File: config.mk
export PLATFORM = ihp-sg13g2
export DESIGN_NAME = nmea_rmc_parser
export DESIGN_NICKNAME = d
export VERILOG_FILES = /design/src/rtl/nmea_pkg.sv /design/src/rtl/nmea_num_accum.sv /design/src/rtl/nmea_rmc_parser.sv
export SDC_FILE = /design/constraint.sdc
export NUM_CORES = 1
export LEC_CHECK = 0
export ABC_CLOCK_PERIOD_IN_PS = 8900
export BUFFER_PORTS_ARGS = -buffer_cell sg13g2_buf_4
export CAP_MARGIN = 15
export CORE_MARGIN = 20
export CORE_UTILIZATION = 55
export DETAILED_ROUTE_END_ITERATION = 8
export PLACE_DENSITY = 0.72
export SYNTH_ARGS = -nofsm -noshare
export SYNTH_HDL_FRONTEND = slang
export SYNTH_HIERARCHICAL = 1
export SYNTH_SLANG_ARGS = --single-unit
File: constraint.sdc
create_clock -name clk -period 8.9 [get_ports clk]
set_input_delay 1.78 -clock clk [delete_from_list [all_inputs] [get_ports clk]]
set_output_delay 1.78 -clock clk [all_outputs]
set_load 0.01 [all_outputs]
File: src/rtl/nmea_pkg.sv
// Shared constants, parser state encoding and character helpers for the
// RMC sentence parser.
package nmea_pkg;

    localparam logic [7:0] CH_DOLLAR = 8'h24;
    localparam logic [7:0] CH_COMMA  = 8'h2C;
    localparam logic [7:0] CH_STAR   = 8'h2A;
    localparam logic [7:0] CH_DOT    = 8'h2E;
    localparam logic [7:0] CH_CR     = 8'h0D;
    localparam logic [7:0] CH_LF     = 8'h0A;
    localparam logic [7:0] CH_A      = 8'h41;
    localparam logic [7:0] CH_N      = 8'h4E;
    localparam logic [7:0] CH_E      = 8'h45;
    localparam logic [7:0] CH_R      = 8'h52;
    localparam logic [7:0] CH_M      = 8'h4D;
    localparam logic [7:0] CH_C      = 8'h43;

    typedef enum logic [2:0] {
        ST_IDLE,
        ST_ADDR,
        ST_FIELD,
        ST_CK_HI,
        ST_CK_LO
    } state_t;

    function automatic logic is_digit(input logic [7:0] c);
        return (c >= 8'h30) && (c <= 8'h39);
    endfunction

    // Returns {valid, nibble}; accepts 0-9, A-F and a-f.
    function automatic logic [4:0] hex_nibble(input logic [7:0] c);
        if (is_digit(c)) begin
            return {1'b1, c[3:0]};
        end
        if (((c >= 8'h41) && (c <= 8'h46)) || ((c >= 8'h61) && (c <= 8'h66))) begin
            return {1'b1, c[3:0] + 4'd9};
        end
        return 5'b0_0000;
    endfunction

endpackage

File: src/rtl/nmea_num_accum.sv
// Accumulates one "d..dmm.f..." coordinate field into integer degrees and
// minutes scaled by 10^FRAC_DIGITS, using shift-add arithmetic only.
module nmea_num_accum
    import nmea_pkg::*;
#(
    parameter int INT_DIGITS  = 2,
    parameter int FRAC_DIGITS = 4,
    parameter int MIN_W       = 20
) (
    input  logic             clk,
    input  logic             reset_n,
    input  logic             clear,
    input  logic             digit_stb,
    input  logic [3:0]       digit,
    input  logic             dot_stb,
    input  logic             finalise,
    output logic [7:0]       deg,
    output logic [MIN_W-1:0] minutes,
    output logic             has_data,
    output logic             bad
);

    localparam int FW = (FRAC_DIGITS < 1) ? 1 : $clog2(FRAC_DIGITS + 1);
    localparam logic [FW-1:0] FRAC_MAX = FW'(FRAC_DIGITS);
    localparam logic [3:0] DEG_END = 4'(INT_DIGITS);
    localparam logic [3:0] MIN_END = 4'(INT_DIGITS + 2);
    localparam int unsigned FRAC_N = FRAC_DIGITS;

    logic [7:0]       deg_acc;
    logic [MIN_W-1:0] min_acc;
    logic [3:0]       int_cnt;
    logic [FW-1:0]    frac_cnt;
    logic             in_frac;
    logic             closed;
    logic [11:0]      deg_next;

    function automatic logic [MIN_W-1:0] times10(input logic [MIN_W-1:0] v);
        return (v << 3) + (v << 1);
    endfunction

    // Next degree value, wide enough to detect an 8-bit overflow.
    always_comb begin
        deg_next = ({4'b0, deg_acc} << 3) + ({4'b0, deg_acc} << 1) + {8'b0, digit};
    end

    // Digit/dot accumulation; a finalised field ignores further strobes.
    always_ff @(posedge clk) begin
        if (!reset_n || clear) begin
            deg_acc  <= '0;
            min_acc  <= '0;
            int_cnt  <= '0;
            frac_cnt <= '0;
            in_frac  <= 1'b0;
            closed   <= 1'b0;
            has_data <= 1'b0;
            bad      <= 1'b0;
        end else if (!closed) begin
            if (digit_stb) begin
                has_data <= 1'b1;
                if (!in_frac) begin
                    if (int_cnt < DEG_END) begin
                        deg_acc <= deg_next[7:0];
                        if (deg_next[11:8] != 4'd0) begin
                            bad <= 1'b1;
                        end
                    end else if (int_cnt < MIN_END) begin
                        min_acc <= times10(min_acc) + MIN_W'(digit);
                    end else begin
                        bad <= 1'b1;
                    end
                    if (int_cnt != 4'hF) begin
                        int_cnt <= int_cnt + 4'd1;
                    end
                end else if (frac_cnt < FRAC_MAX) begin
                    min_acc  <= times10(min_acc) + MIN_W'(digit);
                    frac_cnt <= frac_cnt + FW'(1);
                end
            end
            if (dot_stb) begin
                if (in_frac) begin
                    bad <= 1'b1;
                end else begin
                    in_frac <= 1'b1;
                end
            end
            if (finalise) begin
                closed <= 1'b1;
            end
        end
    end

    // Missing fractional digits are padded combinationally from the held
    // value, so a commit on the byte that ends the field already sees the
    // fully scaled minutes.
    always_comb begin
        minutes = min_acc;
        for (int unsigned i = 0; i < FRAC_N; i++) begin
            if (i >= 32'(frac_cnt)) begin
                minutes = times10(minutes);
            end
        end
    end

    assign deg = deg_acc;

endmodule

File: src/rtl/nmea_rmc_parser.sv
// Byte-serial NMEA RMC parser: address match, field decode, XOR checksum
// and atomic commit of the position/status record.
module nmea_rmc_parser
    import nmea_pkg::*;
#(
    parameter int FRAC_DIGITS = 4,
    parameter int MIN_W       = 20,
    parameter int MAX_LINE    = 82,
    parameter bit CHECK_EN    = 1'b1
) (
    input  logic             clk,
    input  logic             reset_n,
    input  logic             in_valid,
    input  logic [7:0]       in_data,
    output logic             fix_strobe,
    output logic             gps_valid,
    output logic             north,
    output logic             east,
    output logic [7:0]       lat_deg,
    output logic [MIN_W-1:0] lat_min,
    output logic [7:0]       lon_deg,
    output logic [MIN_W-1:0] lon_min,
    output logic             cksum_err,
    output logic             fmt_err
);

    localparam int LCW = $clog2(MAX_LINE + 1);
    localparam logic [LCW-1:0] LINE_MAX = LCW'(MAX_LINE);

    state_t           state;
    logic [7:0]       xor_acc;
    logic [7:0]       ck_val;
    logic [LCW-1:0]   line_cnt;
    logic [LCW-1:0]   line_next;
    logic [3:0]       field_idx;
    logic [2:0]       addr_cnt;
    logic             sent_bad;
    logic             ck_full;
    logic             sh_valid;
    logic             sh_north;
    logic             sh_east;

    logic             is_dollar;
    logic             is_term;
    logic             field_byte;
    logic             field_end;
    logic [4:0]       hn;
    logic             bad_any;
    logic             acc_clear;
    logic             lat_digit, lat_dot, lat_fin;
    logic             lon_digit, lon_dot, lon_fin;

    logic [7:0]       lat_deg_v, lon_deg_v;
    logic [MIN_W-1:0] lat_min_v, lon_min_v;
    logic             lat_has, lon_has, lat_bad, lon_bad;

    // Byte classification and accumulator strobes for the current byte.
    always_comb begin
        is_dollar  = (in_data == CH_DOLLAR);
        is_term    = (in_data == CH_CR) || (in_data == CH_LF);
        line_next  = line_cnt + LCW'(1);
        hn         = hex_nibble(in_data);
        bad_any    = sent_bad | lat_bad | lon_bad;
        acc_clear  = in_valid && is_dollar;
        field_byte = in_valid && !is_dollar && (state == ST_FIELD);
        field_end  = is_term || (in_data == CH_COMMA) || (in_data == CH_STAR);
        lat_digit  = field_byte && (field_idx == 4'd3) && is_digit(in_data);
        lat_dot    = field_byte && (field_idx == 4'd3) && (in_data == CH_DOT);
        lat_fin    = field_byte && (field_idx == 4'd3) && field_end;
        lon_digit  = field_byte && (field_idx == 4'd5) && is_digit(in_data);
        lon_dot    = field_byte && (field_idx == 4'd5) && (in_data == CH_DOT);
        lon_fin    = field_byte && (field_idx == 4'd5) && field_end;
    end

    nmea_num_accum #(
        .INT_DIGITS (2),
        .FRAC_DIGITS(FRAC_DIGITS),
        .MIN_W      (MIN_W)
    ) u_lat (
        .clk      (clk),
        .reset_n  (reset_n),
        .clear    (acc_clear),
        .digit_stb(lat_digit),
        .digit    (in_data[3:0]),
        .dot_stb  (lat_dot),
        .finalise (lat_fin),
        .deg      (lat_deg_v),
        .minutes  (lat_min_v),
        .has_data (lat_has),
        .bad      (lat_bad)
    );

    nmea_num_accum #(
        .INT_DIGITS (3),
        .FRAC_DIGITS(FRAC_DIGITS),
        .MIN_W      (MIN_W)
    ) u_lon (
        .clk      (clk),
        .reset_n  (reset_n),
        .clear    (acc_clear),
        .digit_stb(lon_digit),
        .digit    (in_data[3:0]),
        .dot_stb  (lon_dot),
        .finalise (lon_fin),
        .deg      (lon_deg_v),
        .minutes  (lon_min_v),
        .has_data (lon_has),
        .bad      (lon_bad)
    );

    // Sentence FSM with registered record outputs and one-cycle status pulses.
    always_ff @(posedge clk) begin
        if (!reset_n) begin
            state      <= ST_IDLE;
            xor_acc    <= '0;
            ck_val     <= '0;
            line_cnt   <= '0;
            field_idx  <= '0;
            addr_cnt   <= '0;
            sent_bad   <= 1'b0;
            ck_full    <= 1'b0;
            sh_valid   <= 1'b0;
            sh_north   <= 1'b0;
            sh_east    <= 1'b0;
            fix_strobe <= 1'b0;
            cksum_err  <= 1'b0;
            fmt_err    <= 1'b0;
            gps_valid  <= 1'b0;
            north      <= 1'b0;
            east       <= 1'b0;
            lat_deg    <= '0;
            lat_min    <= '0;
            lon_deg    <= '0;
            lon_min    <= '0;
        end else begin
            fix_strobe <= 1'b0;
            cksum_err  <= 1'b0;
            fmt_err    <= 1'b0;
            if (in_valid) begin
                if (is_dollar) begin
                    state     <= ST_ADDR;
                    xor_acc   <= '0;
                    ck_val    <= '0;
                    line_cnt  <= LCW'(1);
                    field_idx <= '0;
                    addr_cnt  <= '0;
                    sent_bad  <= 1'b0;
                    ck_full   <= 1'b0;
                    sh_valid  <= 1'b0;
                    sh_north  <= 1'b0;
                    sh_east   <= 1'b0;
                end else if (state != ST_IDLE) begin
                    line_cnt <= line_next;
                    if (is_term) begin
                        state <= ST_IDLE;
                        if ((state == ST_FIELD) || ((state == ST_CK_LO) && ck_full)) begin
                            if (bad_any) begin
                                fmt_err <= 1'b1;
                            end else if ((state == ST_FIELD) ? CHECK_EN : (ck_val != xor_acc)) begin
                                cksum_err <= 1'b1;
                            end else begin
                                fix_strobe <= 1'b1;
                                gps_valid  <= sh_valid;
                                north      <= sh_north;
                                east       <= sh_east;
                                if (lat_has) begin
                                    lat_deg <= lat_deg_v;
                                    lat_min <= lat_min_v;
                                end
                                if (lon_has) begin
                                    lon_deg <= lon_deg_v;
                                    lon_min <= lon_min_v;
                                end
                            end
                        end else if (state != ST_ADDR) begin
                            fmt_err <= 1'b1;
                        end
                    end else if (line_next >= LINE_MAX) begin
                        state   <= ST_IDLE;
                        fmt_err <= 1'b1;
                    end else begin
                        unique case (state)
                            ST_ADDR: begin
                                xor_acc  <= xor_acc ^ in_data;
                                addr_cnt <= addr_cnt + 3'd1;
                                if (addr_cnt == 3'd5) begin
                                    if (in_data == CH_COMMA) begin
                                        state     <= ST_FIELD;
                                        field_idx <= 4'd1;
                                    end else begin
                                        state <= ST_IDLE;
                                    end
                                end else if (((addr_cnt == 3'd2) && (in_data != CH_R)) ||
                                             ((addr_cnt == 3'd3) && (in_data != CH_M)) ||
                                             ((addr_cnt == 3'd4) && (in_data != CH_C))) begin
                                    state <= ST_IDLE;
                                end
                            end
                            ST_FIELD: begin
                                if (in_data == CH_STAR) begin
                                    state <= ST_CK_HI;
                                end else begin
                                    xor_acc <= xor_acc ^ in_data;
                                    if (in_data == CH_COMMA) begin
                                        if (field_idx != 4'hF) begin
                                            field_idx <= field_idx + 4'd1;
                                        end
                                    end else begin
                                        case (field_idx)
                                            4'd2: sh_valid <= (in_data == CH_A);
                                            4'd4: sh_north <= (in_data == CH_N);
                                            4'd6: sh_east  <= (in_data == CH_E);
                                            4'd3, 4'd5: begin
                                                if (!is_digit(in_data) && (in_data != CH_DOT)) begin
                                                    sent_bad <= 1'b1;
                                                end
                                            end
                                            default: ;
                                        endcase
                                    end
                                end
                            end
                            ST_CK_HI: begin
                                ck_val[7:4] <= hn[3:0];
                                if (!hn[4]) begin
                                    sent_bad <= 1'b1;
                                end
                                state <= ST_CK_LO;
                            end
                            ST_CK_LO: begin
                                if (!ck_full) begin
                                    ck_val[3:0] <= hn[3:0];
                                    ck_full     <= 1'b1;
                                    if (!hn[4]) begin
                                        sent_bad <= 1'b1;
                                    end
                                end else begin
                                    sent_bad <= 1'b1;
                                end
                            end
                            default: ;
                        endcase
                    end
                end
            end
        end
    end

endmodule

File: ihp-sg13g2_excerpts/config.mk
# From ihp-sg13g2/config.mk (excerpt)
# A value set with ?= is a default, which the design's own settings replace.
export DONT_USE_CELLS += \
sg13g2_lgcp_1 \
sg13g2_sighold \
sg13g2_slgcp_1 \
sg13g2_dfrbp_2
export CORE_MARGIN ?= 17.5
export PLACE_DENSITY ?= 0.65
export MIN_ROUTING_LAYER    ?= Metal2
export MAX_ROUTING_LAYER    ?= Metal5
File: ihp-sg13g2_excerpts/tech.lef
# From ihp-sg13g2/lef/sg13g2_tech.lef (excerpt)
LAYER Metal2
  TYPE ROUTING ;
  DIRECTION VERTICAL ;
  PITCH 0.48 ;
  WIDTH 0.20 ;
END Metal2
LAYER Metal3
  TYPE ROUTING ;
  DIRECTION HORIZONTAL ;
  PITCH 0.42 ;
  WIDTH 0.20 ;
END Metal3
LAYER Metal4
  TYPE ROUTING ;
  DIRECTION VERTICAL ;
  PITCH 0.48 ;
  WIDTH 0.20 ;
END Metal4
LAYER Metal5
  TYPE ROUTING ;
  DIRECTION HORIZONTAL ;
  PITCH 0.42 ;
  WIDTH 0.20 ;
END Metal5
# From ihp-sg13g2/lef/sg13g2_stdcell.lef (excerpt)
SITE CoreSite
  CLASS CORE ;
  SIZE 0.48 BY 3.78 ;
END CoreSite
File: ihp-sg13g2_excerpts/setRC.tcl
# From ihp-sg13g2/setRC.tcl (excerpt)
# Resistance in kohm and capacitance in pF, per um of wire. Final timing uses extracted values instead.
set_layer_rc -layer Metal2 -resistance 2.53519E-03 -capacitance 1.69121E-04
set_layer_rc -layer Metal3 -resistance 1.54329E-03 -capacitance 1.82832E-04
set_layer_rc -layer Metal4 -resistance 6.31424E-04 -capacitance 1.66454E-04
set_layer_rc -layer Metal5 -resistance 6.84051E-04 -capacitance 8.57431E-05
set_wire_rc -signal -resistance 2.07259E-03 -capacitance 1.73072E-04
set_wire_rc -clock -resistance 2.48603E-03 -capacitance 1.44812E-04
File: ihp-sg13g2_excerpts/cells.lib
/* Parts of the Liberty data used for synthesis and timing (excerpt, values as in the source).
   Cells: for some kinds of gate, the type with the most instances after synthesis of run 1. Some
   cells of the worst setup path after layout of run 1 are included. Delay tables are given for some
   arcs of that path. Where several tables fit an arc's edges, the slowest sets its delay; tables
   that set no delay on this path are left out. Other cells, attributes and tables are omitted. */
/* ihp-sg13g2/lib/sg13g2_stdcell_typ_1p20V_25C.lib */
library (sg13g2_stdcell_typ_1p20V_25C) {
  delay_model : table_lookup;
  capacitive_load_unit (1,pf);
  leakage_power_unit : "1pW";
  time_unit : "1ns";
  voltage_unit : "1V";
  nom_temperature : 25;
  nom_voltage : 1.2;
  operating_conditions (sg13g2_stdcell_typ_1p20V_25C) {
    process : 1;
    temperature : 25;
    voltage : 1.2;
  }
  lu_table_template (TIMING_DELAY_7x7ds1) {
    variable_1 : input_net_transition;
    variable_2 : total_output_net_capacitance;
  }
  cell (sg13g2_a21oi_1) {
    area : 9.072;
    cell_leakage_power : 114.477;
    pin (Y) {
      direction : "output";
      function : "!((A1*A2)+B1)";
      timing () {
        related_pin : "A1";
        timing_sense : negative_unate;
        timing_type : combinational;
        cell_fall (TIMING_DELAY_7x7ds1) {
          index_1 ("0.0186, 0.0966, 0.174, 0.3294, 0.6408, 1.263, 2.5074");
          index_2 ("0.001, 0.0234, 0.039, 0.0648, 0.108, 0.18, 0.3");
          values ( \
            "0.0394872, 0.134277, 0.198303, 0.303911, 0.480465, 0.77393, 1.26324", \
            "0.0686326, 0.176287, 0.240891, 0.346468, 0.522885, 0.816986, 1.30587", \
            "0.0868663, 0.213236, 0.281434, 0.38842, 0.564757, 0.85844, 1.34795", \
            "0.112125, 0.271752, 0.351187, 0.467424, 0.647851, 0.941855, 1.43065", \
            "0.147382, 0.359059, 0.459309, 0.598676, 0.801644, 1.10879, 1.59943", \
            "0.194549, 0.483526, 0.615471, 0.796653, 1.04631, 1.40214, 1.92879", \
            "0.256659, 0.649864, 0.832757, 1.07519, 1.40579, 1.85542, 2.48437" \
          );
        }
      }
    }
    pin (A1) {
      direction : "input";
      capacitance : 0.00301392;
    }
    pin (A2) {
      direction : "input";
      capacitance : 0.00304949;
    }
    pin (B1) {
      direction : "input";
      capacitance : 0.00287829;
    }
  }
  cell (sg13g2_buf_1) {
    area : 7.2576;
    cell_leakage_power : 110.317;
    pin (X) {
      direction : "output";
      function : "A";
    }
    pin (A) {
      direction : "input";
      capacitance : 0.00226339;
    }
  }
  cell (sg13g2_nand2_1) {
    area : 7.2576;
    cell_leakage_power : 81.2456;
    pin (Y) {
      direction : "output";
      function : "!(A*B)";
    }
    pin (A) {
      direction : "input";
      capacitance : 0.00288593;
    }
    pin (B) {
      direction : "input";
      capacitance : 0.00297812;
    }
  }
  cell (sg13g2_nor2_1) {
    area : 7.2576;
    cell_leakage_power : 82.9235;
    pin (Y) {
      direction : "output";
      function : "!(A+B)";
    }
    pin (A) {
      direction : "input";
      capacitance : 0.00304068;
    }
    pin (B) {
      direction : "input";
      capacitance : 0.00291906;
    }
  }
  cell (sg13g2_o21ai_1) {
    area : 9.072;
    cell_leakage_power : 126.64;
    pin (Y) {
      direction : "output";
      function : "!((A1+A2)*B1)";
    }
    pin (A1) {
      direction : "input";
      capacitance : 0.00337155;
    }
    pin (A2) {
      direction : "input";
      capacitance : 0.0033406;
    }
    pin (B1) {
      direction : "input";
      capacitance : 0.00320963;
    }
  }
  cell (sg13g2_xnor2_1) {
    area : 14.5152;
    pin (Y) {
      direction : "output";
      function : "!(A^B)";
      timing () {
        related_pin : "A";
        timing_sense : positive_unate;
        timing_type : combinational;
        when : "B";
        cell_fall (TIMING_DELAY_7x7ds1) {
          index_1 ("0.0186, 0.0966, 0.174, 0.3294, 0.6408, 1.263, 2.5074");
          index_2 ("0.001, 0.0234, 0.039, 0.0648, 0.108, 0.18, 0.3");
          values ( \
            "0.071193, 0.16795, 0.232227, 0.338121, 0.51493, 0.809684, 1.30039", \
            "0.106734, 0.203694, 0.26812, 0.374088, 0.551458, 0.84564, 1.33683", \
            "0.130174, 0.227612, 0.291968, 0.397946, 0.575111, 0.869976, 1.36067", \
            "0.163839, 0.262362, 0.326809, 0.43271, 0.609731, 0.904456, 1.39557", \
            "0.210486, 0.31224, 0.376005, 0.482153, 0.658833, 0.953468, 1.44452", \
            "0.269102, 0.378545, 0.442499, 0.54727, 0.723865, 1.01858, 1.50942", \
            "0.341313, 0.465667, 0.529794, 0.635591, 0.811128, 1.10565, 1.59615" \
          );
        }
      }
    }
    pin (A) {
      direction : "input";
      capacitance : 0.00562179;
    }
    pin (B) {
      direction : "input";
      capacitance : 0.00508831;
    }
  }
}
-- Word level (Yosys, flattened, before mapping)
Cells that the tools add are included.
- register bits after elaboration: 178
- latch bits: 0
- memory bits (writable): 0
- memory bits (read-only): 0
- input bits: 11
- word-level logic and storage cells: 350
- memories: 0
- add/sub/neg operators: 22
- $mul: 0
- div/mod/pow operators: 0
- $lt $le $gt $ge: 21
- equal/unequal tests: 50
- shifts and indexed selects: 0
- mux-type cells: 128
- bitwise logic cells: 15
- reductions and logical operators: 76
- operators by type and width (kind ; count):
    $mux W20 ; 16
    $add A20 B20 Y20 ; 8
    $mux W8 ; 9
    $mux W1 ; 68
    $mux W4 ; 12
    $add A20 B4 Y20 ; 2
    $reduce_and A8 Y1 ; 5
    $mux W3 ; 12
    $eq A8 B6 Y1 const B ; 4
    $reduce_and A5 Y1 ; 6
    $add A11 B9 Y12 ; 2
    $add A12 B4 Y12 ; 2
    $eq A8 B7 Y1 const B ; 3
    $ne A8 B7 Y1 const B ; 3
    $reduce_and A4 Y1 ; 6
    $mux W5 ; 4
    $reduce_bool A2 Y1 ; 10
    $logic_and A1 B1 Y1 ; 19
    $eq A8 B4 Y1 const B ; 2
    $ge A8 B7 Y1 const B ; 2
    $le A8 B7 Y1 const B ; 2
    $pmux W8 S2 ; 1
    $mux W7 ; 2
    $add A4 B1 Y4 const B ; 3
    other kinds (46) ; 109

-- Longest topological paths before layout
Gate-level depths: netlist of run 1.
- depth after elaboration: 14
- mapped depth: 27

-- By module
Netlist of run 1, hierarchy kept.
- by module, submodules not included (module ; instances ; cells an instance ; area an instance (um^2) ; seq. area each (um^2)):
    nmea_num_accum at u_lat ; 1 ; 1448 ; 15743.6 ; 1910.6
    nmea_num_accum at u_lon ; 1 ; 1405 ; 15208.7 ; 1910.6
    nmea_rmc_parser ; 1 ; 674 ; 10405.2 ; 4898.9

-- Worst setup path before layout of run 1
Ideal clock, no wire load.
- path kind: input -> register
- start point: input port in_data[2]
- end point: register u_lon.min_acc[19]
- data arrival time: 3827 ps
- required time: 8778 ps
- path slack: 4951 ps
- cell stages on the path: 20
- buffers on the path: 2
- path through: buf_1 and2_1 nor2_1 nor2_1 a221oi_1 nor2_1 nand2_1 nor2_1 nand2b_1 nor2b_1 nand3_1 nor3_1 o21ai_1 or2_1 buf_1 a21oi_1 xnor2_1 xnor2_1 a21oi_1 nor2_1
- word-level cells in the longest chain between the ends: 7
- elaborated cells on any way between the ends: 17
- classes of those cells: 1 x add/sub; 2 x order compare; 1 x eq/ne; 4 x mux; 9 x reduce/logical
- RTL lines (item ; line ; source):
    start, declared ; nmea_rmc_parser.sv:14 ; input logic [7:0] in_data,
    parallel branches: the longest is 7 deep, another holds $add A20 B4 Y20 ; - ;
    end signal, assigned ; nmea_num_accum.sv:67 ; min_acc <= times10(min_acc) + MIN_W'(digit);
    end signal, assigned ; nmea_num_accum.sv:75 ; min_acc <= times10(min_acc) + MIN_W'(digit);
    end, declared ; nmea_num_accum.sv:30 ; logic [MIN_W-1:0] min_acc;
Several ways; the timed one is not identified. The select of a mux whose other input is x is not followed.
A chain may end at the register's enable or synchronous reset.

-- Worst setup path after layout of run 1
- start point: register u_lon.min_acc[5]
- end point: register lon_min[18]
- word-level cells in the longest chain between the ends: 8
- RTL lines (item ; line ; source):
    $add A20 B20 Y20 ; nmea_num_accum.sv:38 ; return (v << 3) + (v << 1);
    $mux W20 * ; nmea_num_accum.sv:98 ; if (i >= 32'(frac_cnt)) begin
    $add A20 B20 Y20 ; nmea_num_accum.sv:38 ;
    $mux W20 * ; nmea_num_accum.sv:98 ;
    $add A20 B20 Y20 ; nmea_num_accum.sv:38 ;
    $mux W20 * ; nmea_num_accum.sv:98 ;
    $add A20 B20 Y20 ; nmea_num_accum.sv:38 ;
    $mux W20 * ; nmea_num_accum.sv:98 ;
    via lon_min_v[18] ; nmea_rmc_parser.sv:54 ; logic [MIN_W-1:0] lat_min_v, lon_min_v;
    end signal, assigned ; nmea_rmc_parser.sv:172 ; lon_min <= lon_min_v;
    end, declared ; nmea_rmc_parser.sv:22 ; output logic [MIN_W-1:0] lon_min,
Mark *: on every way through the listed nets, which the timed path passes. The rest lies on a longest branch.

-- Cells and area after synthesis of run 1, for the excerpt's cell types
- cells by type (cell ; count ; area of all instances (um^2)):
    nand2_1 ; 415 ; 3011.9
    nor2_1 ; 353 ; 2561.9
    a21oi_1 ; 337 ; 3057.3
    o21ai_1 ; 319 ; 2894.0
    buf_1 ; 249 ; 1807.1
    xnor2_1 ; 171 ; 2482.1
    other types (35) ; 1683 ; 25543.2
    all cells ; 3527 ; 41357.5

-- Cell delays on the worst setup path of the routed design of run 1
Extracted parasitics: loads include the wires, and delays are computed at the effective capacitance, not at the whole load.
- path kind: register -> register
- launch clock arrival: 0.3857 ns
- arcs (cell ; pins ; edge in and out ; wire delay to the input (ns) ; slew at the input (ns) ; load (pF) ; arc delay (ns) ; arrival at the output (ns)):
    dfrbpq_1 ; CLK->Q ; rise->rise ; 0.0000 ; 0.0310 ; 0.0260 ; 0.2347 ; 0.6204
    buf_1 ; A->X ; rise->rise ; 0.0004 ; 0.1115 ; 0.0404 ; 0.2003 ; 0.8210
    o21ai_1 ; A2->Y ; rise->fall ; 0.0001 ; 0.1696 ; 0.0284 ; 0.2173 ; 1.0384
    a221oi_1 ; B2->Y ; fall->rise ; 0.0003 ; 0.1825 ; 0.0256 ; 0.3862 ; 1.4249
    xor2_1 ; A->X ; rise->fall ; 0.0002 ; 0.3738 ; 0.0255 ; 0.2841 ; 1.7091
    o21ai_1 ; A2->Y ; fall->rise ; 0.0001 ; 0.2007 ; 0.0397 ; 0.4118 ; 2.1211
    a21o_1 ; A1->X ; rise->rise ; 0.0008 ; 0.4162 ; 0.0180 ; 0.2510 ; 2.3729
    a21oi_1 ; A1->Y ; rise->fall ; 0.0002 ; 0.0902 ; 0.0086 ; 0.1024 ; 2.4754
    nand3b_1 ; A_N->Y ; fall->fall ; 0.0002 ; 0.0835 ; 0.0305 ; 0.2826 ; 2.7581
    nor2b_1 ; A->Y ; fall->rise ; 0.0004 ; 0.2687 ; 0.0158 ; 0.2072 ; 2.9658
    a21o_1 ; A1->X ; rise->rise ; 0.0002 ; 0.1850 ; 0.0129 ; 0.1830 ; 3.1489
    nand3_1 ; C->Y ; rise->fall ; 0.0002 ; 0.0674 ; 0.0112 ; 0.1363 ; 3.2854
    a221oi_1 ; B1->Y ; fall->rise ; 0.0001 ; 0.1173 ; 0.0279 ; 0.3726 ; 3.6581
    a221oi_1 ; A2->Y ; rise->fall ; 0.0002 ; 0.3995 ; 0.0104 ; 0.2193 ; 3.8776
    or4_1 ; C->X ; fall->fall ; 0.0001 ; 0.1500 ; 0.0151 ; 0.2615 ; 4.1392
    o21ai_1 ; A2->Y ; fall->rise ; 0.0003 ; 0.0819 ; 0.0037 ; 0.1022 ; 4.2418
    a22oi_1 ; B1->Y ; rise->fall ; 0.0000 ; 0.0806 ; 0.0082 ; 0.0924 ; 4.3342
    xnor2_1 ; A->Y ; fall->fall ; 0.0001 ; 0.0822 ; 0.0037 ; 0.1119 ; 4.4463
    o21ai_1 ; A2->Y ; fall->rise ; 0.0000 ; 0.0490 ; 0.0052 ; 0.1003 ; 4.5466
    nand2_1 ; A->Y ; rise->fall ; 0.0000 ; 0.0901 ; 0.0046 ; 0.0686 ; 4.6153
    a21oi_1 ; A1->Y ; fall->rise ; 0.0000 ; 0.0494 ; 0.0037 ; 0.0735 ; 4.6888
- data arrival time: 4.6889 ns
- required time: 9.1586 ns
- path slack: 4.4697 ns

==> flow_summary.json, run 1 <==
{
  "outcome": "finished, violations left",
  "violations": "fanout limit",
  "r2r_cells": 20,
  "insertion_delay_ps": 400,
  "htree_levels": 5,
  "worst_setup_path_end_kind": "flop",
  "grt_pass1_wl_um": 148400,
  "final_max_slew_viol_count": 0,
  "fin_crit_ps": 4430,
  "grt_overflow": 0,
  "drc_errors": 0,
  "arrival_ps": 4690,
  "drv_cap": 0,
  "synth_area_per_cell_um2": 11.73,
  "hp-start": "u_lon/has_data",
  "synth_common_cells": "nand2_1 (415), nor2_1 (353), a21oi_1 (337)",
  "synth_compound_area_share_pct": 23.53,
  "synthesis.area_mm2": 0.04136,
  "timing.rr.start": "u_lon/min_acc[5]",
  "synth_seq_cells": 178,
  "critPathLaunchType": "flop",
  "multi_input_area_mm2": 0.02846,
  "crit_required_ps": 9160,
  "min_path_cells": 2,
  "setup_viol": 0,
  "crit_type": "reg2reg",
  "place_congestion": 0.5193,
  "drv_fanout": 1,
  "cts_buffers": 49,
  "syn_inst": 3527,
  "hold_viol": 0,
  "dp_hpwl_um": 73580,
  "finalNonFillerCells": 3759,
  "dr.pass1.iters": 5,
  "synth.largest_area_cell": "dfrbpq_1",
  "start_util_pct": 56.33,
  "fmax_ghz": 0.2257,
  "via_per_inst": 6.786,
  "dieHeight_um": 314.2,
  "synthToLayoutAreaGrowth_pct": 6.032,
  "grtUsageTotal_pct": 11.98,
  "place_ws_ps": 4399,
  "worst_slack_ps": 4470,
  "wl_metal2_um": 45920,
  "hold_buffers": 0,
  "path_max_fanout": 8,
  "via_count": 25510,
  "hp-class": "reg2reg",
  "cts.path.max_buffers": 3,
  "post_cts.repair.setup_buffers": 0,
  "ir_worst_vdd_mv": 1.530,
  "ys_types": 41,
  "hold_path_end": "u_lon/has_data",
  "powerDensity_mw_per_mm2": 44.73,
  "grt_pass1_vias": 24280,
  "rows": 71,
  "cts-resized-gates": 0,
  "antenna_found_initial": 0,
  "numPortBuffers": 72,
  "regArea_mm2": 0.008720,
  "worst_slew_pin_slew_ps": 785.9,
  "fill_cells": 4230,
  "slew_headroom_pct": 68.66,
  "synthDominantCellAreaShare_pct": 21.08,
  "clk_pin_slew_ps": 30,
  "wl_per_cell_um": 24.56,
  "cts.sinks": 178,
  "io_pins": 73,
  "metal4WireLength_um": 5595,
  "min_period_over_period_pct": 49.78,
  "totalNegativeSetupSlack_ps": 0,
  "dp.cells": 3696,
  "die_w_um": 314.2,
  "drt-total-wl_um": 92310,
  "yosys_warnings": 5,
  "design_area_mm2": 0.04386,
  "ant_nets": 0,
  "antenna_cells": 0,
  "grt_max_degree": 17,
  "synthTopCellsByArea": "dfrbpq_1 (21%), a21oi_1 (7.4%), nand2_1 (7.3%)",
  "synth_xor_area_share_pct": 7.792,
  "drive_above_1_share_pct": 4.123,
  "core_area_mm2": 0.07343,
  "synthMuxAreaShare_pct": 2.246,
  "reg2reg_to": "lon_min[18]",
  "die_area_mm2": 0.09874,
  "metal3_length_um": 40660,
  "tap_cells": 0,
  "dr.first_iter.drc_count": 1804,
  "synth_comb_area_leader": "simple AND/OR/NAND/NOR gates",
  "placed_area_mm2": 0.04228,
  "power_leakage_nw": 2020,
  "rsz0062_at_grt": "false",
  "yosysSeqAreaShare_pct": 21.08,
  "synthSimpleGateAreaFrac_pct": 35.22,
  "root_buffer": "buf_8",
  "worst-r2r-setup-slack_ps": 4470,
  "synth_most_common_cell": "nand2_1",
  "synthFlopType": "dfrbpq_1",
  "cts_tree": "done",
  "fin_skew_ps": 16.11,
  "final_nets": 3758
}
[metal layers]
| layer | part of all wire (%) | vias to the layer above | track usage [%] |
|---|---|---|---|
| Metal5 | 0.14 | - | 0.02778 |
| Metal4 | 6.1 | 14 | 0.2291 |
| Metal3 | 44 | 1182 | 19.05 |
| Metal2 | 50 | 11670 | 29.69 |
| Metal1 | - | 12640 | - |
[flip-flops by register name, indices dropped and copies added (netlist names), 4 cells and up]
name and count:
lon_deg 8, u_lat/min_acc 20, u_lat/int_cnt 4, lat_min 20, u_lon/min_acc 20, line_cnt 7
u_lat/deg 8, u_lon/deg 8, u_lon/int_cnt 4, ck_val 8, xor_acc 8, lat_deg 8
lon_min 20, field_idx 4
[metrics by stage]
stage / power, mW / util, % / hold slack, ps
2_1_floorplan: 1.123 / - / 259.7
3_3_place_gp: 1.134 / 57.57 / 282.8
3_5_place_dp: 1.134 / 57.57 / 287.9
4_1_cts: 1.970 / 59.73 / 297.0
5_1_grt: 2.016 / 59.73 / 310.4
6_report: 1.962 / 59.73 / 294.4
[final cells by class]
type	instances	share of cell area, %
clock inverter	14	0.1738
timing repair buffer	380	7.480
sequential	178	19.88
tie	178	2.946
clock buffer	49	3.430
inverter	97	1.204
multi-input combinational	2863	64.88
[how the worst max path moves through the flow]
stage	endpoint	slack, ps	start
6_report	lon_min[18]	4470	u_lon/min_acc[5]
3_3_place_gp	u_lat/min_acc[19]	4490	in_data[1]
3_5_place_dp	lat_min[13]	4400	in_data[2]
2_1_floorplan	u_lon/min_acc[19]	4950	in_data[2]
4_1_cts	lon_min[18]	4570	u_lon/min_acc[5]
5_1_grt	lon_min[18]	4100	u_lon/min_acc[5]
[report_power, final]
| part | total (mW) | internal [mW] | switching [mW] |
|---|---|---|---|
| clock network | 0.836 | 0.540 | 0.294 |
| logic | 0.0437 | 0.0104 | 0.0328 |
| registers | 1.08 | 1.08 | 0.00000311 |
| total | 1.96 | 1.63 | 0.327 |
[cell families after synthesis]
| kind of cell | Yosys count |
|---|---|
| AND/OR/NAND/NOR | 1639 |
| buffers and inverters | 483 |
| other | 3 |
| XOR/XNOR | 222 |
| AO/OA/AOI/OAI | 951 |
| multiplexers | 51 |
| flip-flops | 178 |
[cells in the final DEF (no fill, tap or decap), drive strengths merged]
master  netlist  final
a221oi      111    111
a22oi        94     94
nand2       420    420
nand2b      143    143
dfrbpq      178    178
and2         96     96
a21o         87     87
nor4         41     41
buf         386    429
nand3       132    132
or3          43     43
mux2         51     51
and3         42     42
xor2         51     51
inv          97    111
or2          37     37
and4         25     25
nand3b       40     40
o21ai       319    319
nand4        58     58
nor2b        63     63
a21oi       340    340
nor2        356    356
nor3        114    114
or4          29     29
tiehi         3    178
xnor2       171    171
[critical path: stages (launching register included)]
cell	delay [ps]
dfrbpq_1	230
buf_1	200
o21ai_1	220
a221oi_1	390
xor2_1	280
o21ai_1	410
a21o_1	250
a21oi_1	100
nand3b_1	280
nor2b_1	210
a21o_1	180
nand3_1	140
a221oi_1	370
a221oi_1	220
or4_1	260
o21ai_1	100
a22oi_1	90
xnor2_1	110
o21ai_1	100
nand2_1	70
a21oi_1	70
Power figures use the tool's default switching activity.
==> inputs of run 2 (changes only) <==
--- a/config.mk
+++ b/config.mk
@@ -5,7 +5,7 @@
 export SDC_FILE = /design/constraint.sdc
 export NUM_CORES = 1
 export LEC_CHECK = 0
-export ABC_CLOCK_PERIOD_IN_PS = 8900
+export ABC_CLOCK_PERIOD_IN_PS = 4350
 export BUFFER_PORTS_ARGS = -buffer_cell sg13g2_buf_4
 export CAP_MARGIN = 15
 export CORE_MARGIN = 20
==> constraint.sdc (replaced) <==
create_clock -name clk -period 4.35 [get_ports clk]
set_input_delay 0.87 -clock clk [delete_from_list [all_inputs] [get_ports clk]]
set_output_delay 0.87 -clock clk [all_outputs]
set_load 0.01 [all_outputs]
==> flow_summary.json, run 2 (same netlist as run 1, synthesis figures left out) <==
{
  "antenna_found_initial": 0,
  "arrival_ps": 4350,
  "hp-class": "reg2reg",
  "final_max_slew_viol_count": 0,
  "core_area_mm2": 0.07343,
  "path_delay_family": "compound AO/OA/AOI/OAI gates",
  "final_nets": 3808,
  "cts_tree": "done",
  "place_ws_ps": 242.3,
  "layout_common_cells": "nand2_1 (415), nor2_1 (353), buf_1 (339)",
  "dieHeight_um": 314.2,
  "grt_overflow": 0,
  "start_util_pct": 56.33,
  "path_max_fanout": 8,
  "die_area_mm2": 0.09874,
  "hold_buffers": 0,
  "wl_per_cell_um": 24.27,
  "power_mw": 4.009,
  "antenna_cells": 0,
  "htree_levels": 5,
  "finalNonFillerCells": 3809,
  "cts.path.max_buffers": 3,
  "drv_fanout": 1,
  "cp.depth": 25,
  "fill_cells": 4224,
  "dr.first_iter.drc_count": 1935,
  "drive_above_1_share_pct": 4.568,
  "timing.critical_path.buf_inv": 5,
  "fin_skew_ps": 14.17,
  "numPortBuffers": 72,
  "via_per_inst": 6.775,
  "synthToLayoutAreaGrowth_pct": 7.027,
  "clk_pin_slew_ps": 30,
  "violations": "fanout limit",
  "outcome": "finished, violations left",
  "cpPeakStageDelay_ps": 320,
  "root_buffer": "buf_8",
  "hold_viol": 0,
  "dr.pass1.iters": 5,
  "r2r_cells": 25,
  "tap_cells": 0,
  "worst_slew_pin_slew_ps": 681.3,
  "drt-total-wl_um": 92430,
  "dp.cells": 3718,
  "crit_path_frequent_cell": "buf_1",
  "regArea_mm2": 0.008720,
  "insertion_delay_ps": 400,
  "rows": 71,
  "grt_pass1_vias": 24120,
  "crit_required_ps": 4610,
  "worst_setup_path_end_kind": "flop",
  "drv_cap": 0,
  "fmax_ghz": 0.2447,
  "powerDensity_mw_per_mm2": 90.57,
  "drc_errors": 0,
  "slew_headroom_pct": 72.83,
  "grt_max_degree": 17,
  "cts_buffers": 49,
  "cp_slowest_cell": "a221oi_1",
  "die_w_um": 314.2,
  "grtUsageTotal_pct": 11.92,
  "crit_type": "reg2reg",
  "dp_hpwl_um": 73550,
  "fin_crit_ps": 4087,
  "io_pins": 73,
  "critPathLaunchType": "flop",
  "grt_pass1_wl_um": 147800,
  "ant_nets": 0,
  "min_path_cells": 2,
  "power_leakage_nw": 1995,
  "multi_input_area_mm2": 0.02846,
  "setup_viol": 0,
  "cts.sinks": 178,
  "final_common_cell": "nand2_1",
  "min_period_over_period_pct": 93.94,
  "via_count": 25810,
  "worst_slack_ps": 263.5,
  "ir_worst_vdd_mv": 4.653,
  "place_congestion": 0.5433
}
run 2: cell types whose count changed in the layout (fill, tap and decap cells not counted), sizes merged:
cell  change
buf      +50
run 2: final cells by class:
cell class,instances,area share (%)
Multi-Input combinational cell,2863,64.28
Sequential cell,178,19.70
Timing Repair Buffer,430,8.341
Clock buffer,49,3.398
Tie cell,178,2.918
Inverter,97,1.193
Clock inverter,14,0.1721
run 2: report_power, final:
group          switching [mW]  internal, mW
Combinational          0.0660        0.0217
Clock                   0.601          1.10
Sequential         0.00000816          2.21
Total                   0.667          3.34
run 2: path summary, 6_finish.rpt:
| path | start | slack (ps) | end |
|---|---|---|---|
| worst max-delay path | u_lat/min_acc[2] | 260 | lat_min[18] |
| worst min-delay path | u_lat/has_data | 290 | u_lat/has_data |
| worst min register to register | u_lat/has_data | 290 | u_lat/has_data |
| worst max register to register | u_lat/min_acc[2] | 260 | lat_min[18] |
run 2: what timing repair did:
item,CTS,global route
hold endpoints to repair,0,0
gates resized for setup,0,1
setup buffers,0,28
setup endpoints to repair,0,5
run 2: metal layers:
metal   track usage (%)  up-vias  wire [um]  part of all wire (%)
Metal1                -    12730          -                     -
Metal2            29.61    11730      45050                    49
Metal3            18.75     1310      40260                    44
Metal4           0.4668       38       6905                   7.5
Metal5                0        -        213                  0.23
run 2: worst min-delay path: cells and delay by family, from the launching register on:
family,cells,cell delay (ps)
flip-flops,1,180
buffers and inverters,1,30
AO/OA/AOI/OAI,1,50
run 2: stage by stage:
stage	cell area (um2)	util (%)	TNS [ps]	hold slack, ps
CTS	44050	59.99	0	293.8
global placement	42470	57.84	0	277.3
finish	44270	60.29	0	291.1
detailed placement	42470	57.84	0	285.6
global route	44270	60.29	-5.548	307.4
floorplan	42630	-	0	259.7
==> inputs of run 3 (changes only) <==
--- a/config.mk
+++ b/config.mk
@@ -12,7 +12,7 @@
 export CORE_UTILIZATION = 55
 export DETAILED_ROUTE_END_ITERATION = 8
 export PLACE_DENSITY = 0.72
+export SLEW_MARGIN = 15
 export SYNTH_ARGS = -nofsm -noshare
 export SYNTH_HDL_FRONTEND = slang
-export SYNTH_HIERARCHICAL = 1
 export SYNTH_SLANG_ARGS = --single-unit
==> flow_summary.json, run 3 <==
{
  "fin_skew_ps": 15.99,
  "outcome": "finished, violations left",
  "synth_compound_area_share_pct": 22.96,
  "drv_fanout": 1,
  "rsz0062_at_grt": "false",
  "crit_required_ps": 4610,
  "drc_errors": 0,
  "p_int_mw": 3.334,
  "power_leakage_nw": 1914,
  "hold_viol": 0,
  "core_area_mm2": 0.06898,
  "hold_buffers": 0,
  "grtUsageTotal_pct": 12.28,
  "dp_hpwl_um": 72350,
  "r2r_cells": 22,
  "tap_cells": 0,
  "setup_viol": 0,
  "via_count": 23710,
  "io_pins": 73,
  "crit_type": "reg2reg",
  "synthSimpleGateAreaFrac_pct": 32.33,
  "cts_tree": "done",
  "synth_common_cells": "nand2_1 (433), a21oi_1 (344), nor2_1 (337)",
  "ant_nets": 0,
  "synth_seq_cells": 178,
  "violations": "fanout limit",
  "grt_overflow": 0,
  "wl_per_cell_um": 25.72,
  "synthDominantCellAreaShare_pct": 22.60,
  "cts_buffers": 49,
  "fmax_ghz": 0.2433,
  "ir_worst_vdd_mv": 5.127,
  "seqPwrFrac_pct": 55.4,
  "worstPathCellList": "buf_2, buf_1, a21oi_1, nor4_1, or3_1, nor4_2, or3_1, o21ai_1, xor2_1, mux2_2, and4_2, o21ai_1, nand3_1, buf_1, mux2_1, a21oi_1, nor4_1, nor2_1, a221oi_1, o21ai_1, xnor2_1, a21oi_2",
  "path_delay_family": "simple AND/OR/NAND/NOR gates",
  "yosysSeqAreaShare_pct": 22.60,
  "drv_cap": 0,
  "grt_pass1_wl_um": 140500,
  "min_period_over_period_pct": 94.49,
  "antenna_found_initial": 0,
  "powerDensity_mw_per_mm2": 97.52,
  "cts.path.max_buffers": 3,
  "via_per_inst": 6.769,
  "die_w_um": 304.9,
  "synthFlopType": "dfrbpq_1",
  "reg2reg_to": "lat_min[19]",
  "grt_pass1_vias": 22020,
  "synthTopCellsByArea": "dfrbpq_1 (23%), nand2_1 (8.1%), a21oi_1 (8.1%)",
  "fin_crit_ps": 4111,
  "worst_slew_pin_slew_ps": 604.9,
  "totalNegativeSetupSlack_ps": 0,
  "synth.largest_area_cell": "dfrbpq_1",
  "cpPeakStageDelay_ps": 270,
  "dieHeight_um": 304.9,
  "timing.critical_path.buf_inv": 3,
  "clk_pin_slew_ps": 30,
  "synthToLayoutAreaGrowth_pct": 6.211,
  "timing.rr.start": "u_lat.min_acc[1]",
  "final_nets": 3502,
  "synth_most_common_cell": "nand2_1",
  "synth_comb_area_leader": "simple AND/OR/NAND/NOR gates",
  "grt_max_degree": 17,
  "layout_common_cells": "nand2_1 (433), a21oi_1 (344), nor2_1 (337)",
  "synth_area_per_cell_um2": 11.62,
  "drt-total-wl_um": 90110,
  "holdWs_ps": 295.9,
  "htree_levels": 5,
  "slew_headroom_pct": 75.88,
  "numPortBuffers": 72,
  "synthMuxAreaShare_pct": 1.900,
  "power_switching_mw": 0.6608,
  "final_common_cell": "nand2_1",
  "root_buffer": "buf_8",
  "clockPowerShare_pct": 42.6,
  "worst_setup_path_end_kind": "flop",
  "crit_path_frequent_cell": "o21ai_1",
  "p_sw_share_pct": 16.53,
  "hp-class": "reg2reg",
  "antenna_cells": 0,
  "final_max_slew_viol_count": 0,
  "synth_xor_area_share_pct": 8.878,
  "worst-r2r-setup-slack_ps": 240,
  "ys_types": 42,
  "start_util_pct": 55.94,
  "synthesis.area_mm2": 0.03859,
  "dr.first_iter.drc_count": 1822,
  "dr.pass1.iters": 5,
  "syn_inst": 3321,
  "cts.sinks": 178,
  "place_congestion": 0.5418,
  "arrival_ps": 4370,
  "insertion_delay_ps": 390,
  "path_max_fanout": 8,
  "yosys_warnings": 1,
  "die_area_mm2": 0.09295,
  "hold_path_end": "lon_deg[6]",
  "pwr-share-comb_pct": 2.0,
  "cp_slowest_cell": "nor4_1",
  "hp-start": "lon_deg[6]",
  "drive_above_1_share_pct": 4.682,
  "critPathLaunchType": "flop",
  "min_path_cells": 2,
  "rows": 69
}
-- run 3: changes by cell type after synthesis, moves of 18 or more --
cell      before  now
nand2b_1     142   69
buf_1        249  321
a22oi_1       94   59
o21ai_1      319  284
nand4_1       58   38
or3_1         43   23
nand3b_1      40   21
nand2_1      415  433
-- run 3: per-stage QoR --
step                utilization [%]  instances  worst slack (ps)  total power [mW]  area (um2)
finish                        59.41       3503             239.5             3.997       40990
floorplan                         -       3498             958.0             2.287       39870
global placement              56.82       3415             344.6             2.311       39200
CTS                           59.12       3478             189.2             4.020       40780
global route                  59.41       3503             9.969             4.101       40990
detailed placement            56.82       3415             210.6             2.312       39200
-- run 3: how the worst max path moves through the flow --
stage                startpoint          end  slack (ps)  cells after the start
6_report       u_lat.min_acc[1]  lat_min[19]         240                     22
2_1_floorplan  u_lat.min_acc[1]  lat_min[19]         960                     28
4_1_cts        u_lat.min_acc[1]  lat_min[19]         190                     20
3_5_place_dp   u_lon.min_acc[1]  lon_min[19]         210                     18
5_1_grt        u_lon.min_acc[4]  lon_min[19]          10                     21
3_3_place_gp   u_lat.min_acc[1]  lat_min[19]         340                     19
-- run 3: power groups by stage --
| stage | registers, mW | logic [mW] | clock network (mW) |
|---|---|---|---|
| final | 2.21 | 0.0804 | 1.70 |
| after global routing | 2.21 | 0.0900 | 1.80 |
| after CTS | 2.21 | 0.0764 | 1.73 |
| after detailed placement | 2.24 | 0.0761 | 0 |
| after global placement | 2.24 | 0.0750 | 0 |
| after floorplan | 2.24 | 0.0513 | 0 |
-- run 3: final cells by class --
cell class              count  area [um2]
multi-input cells        2602       25510
clock inverters            14       76.20
flip-flops and latches    178        8720
inverters                  93       513.5
fillers                  3952       28000
tie cells                 178        1292
clock buffers              49        1504
repair buffers            389        3373
-- run 3: worst register-to-register path: cells and delay by family, from the launching register on --
family          cells  stage delay [ps]
simple gates        8             1410
xor+xnor            2              370
flops               1              250
buf+inv             3              490
compound gates      7             1030
mux                 2              430
-- run 3: logic make-up after synthesis --
family / Yosys count
simple gates: 1457
compound gates: 870
buf+inv: 540
xor+xnor: 236
flops: 178
mux: 39
other cells: 1
-- run 3: timing repair --
| item | CTS | global route |
|---|---|---|
| hold endpoints to repair | 0 | 0 |
| resized for setup | 0 | 1 |
| setup endpoints to repair | 0 | 7 |
| setup buffers | 0 | 25 |
-- run 3: per-layer routing --
metal | wire length (um) | part of all wire, % | global-route usage (%)
Metal2 | 44780 | 50 | 31.79
Metal3 | 37710 | 42 | 18.33
Metal4 | 7541 | 8.4 | 0.4491
Metal5 | 77 | 0.085 | 0
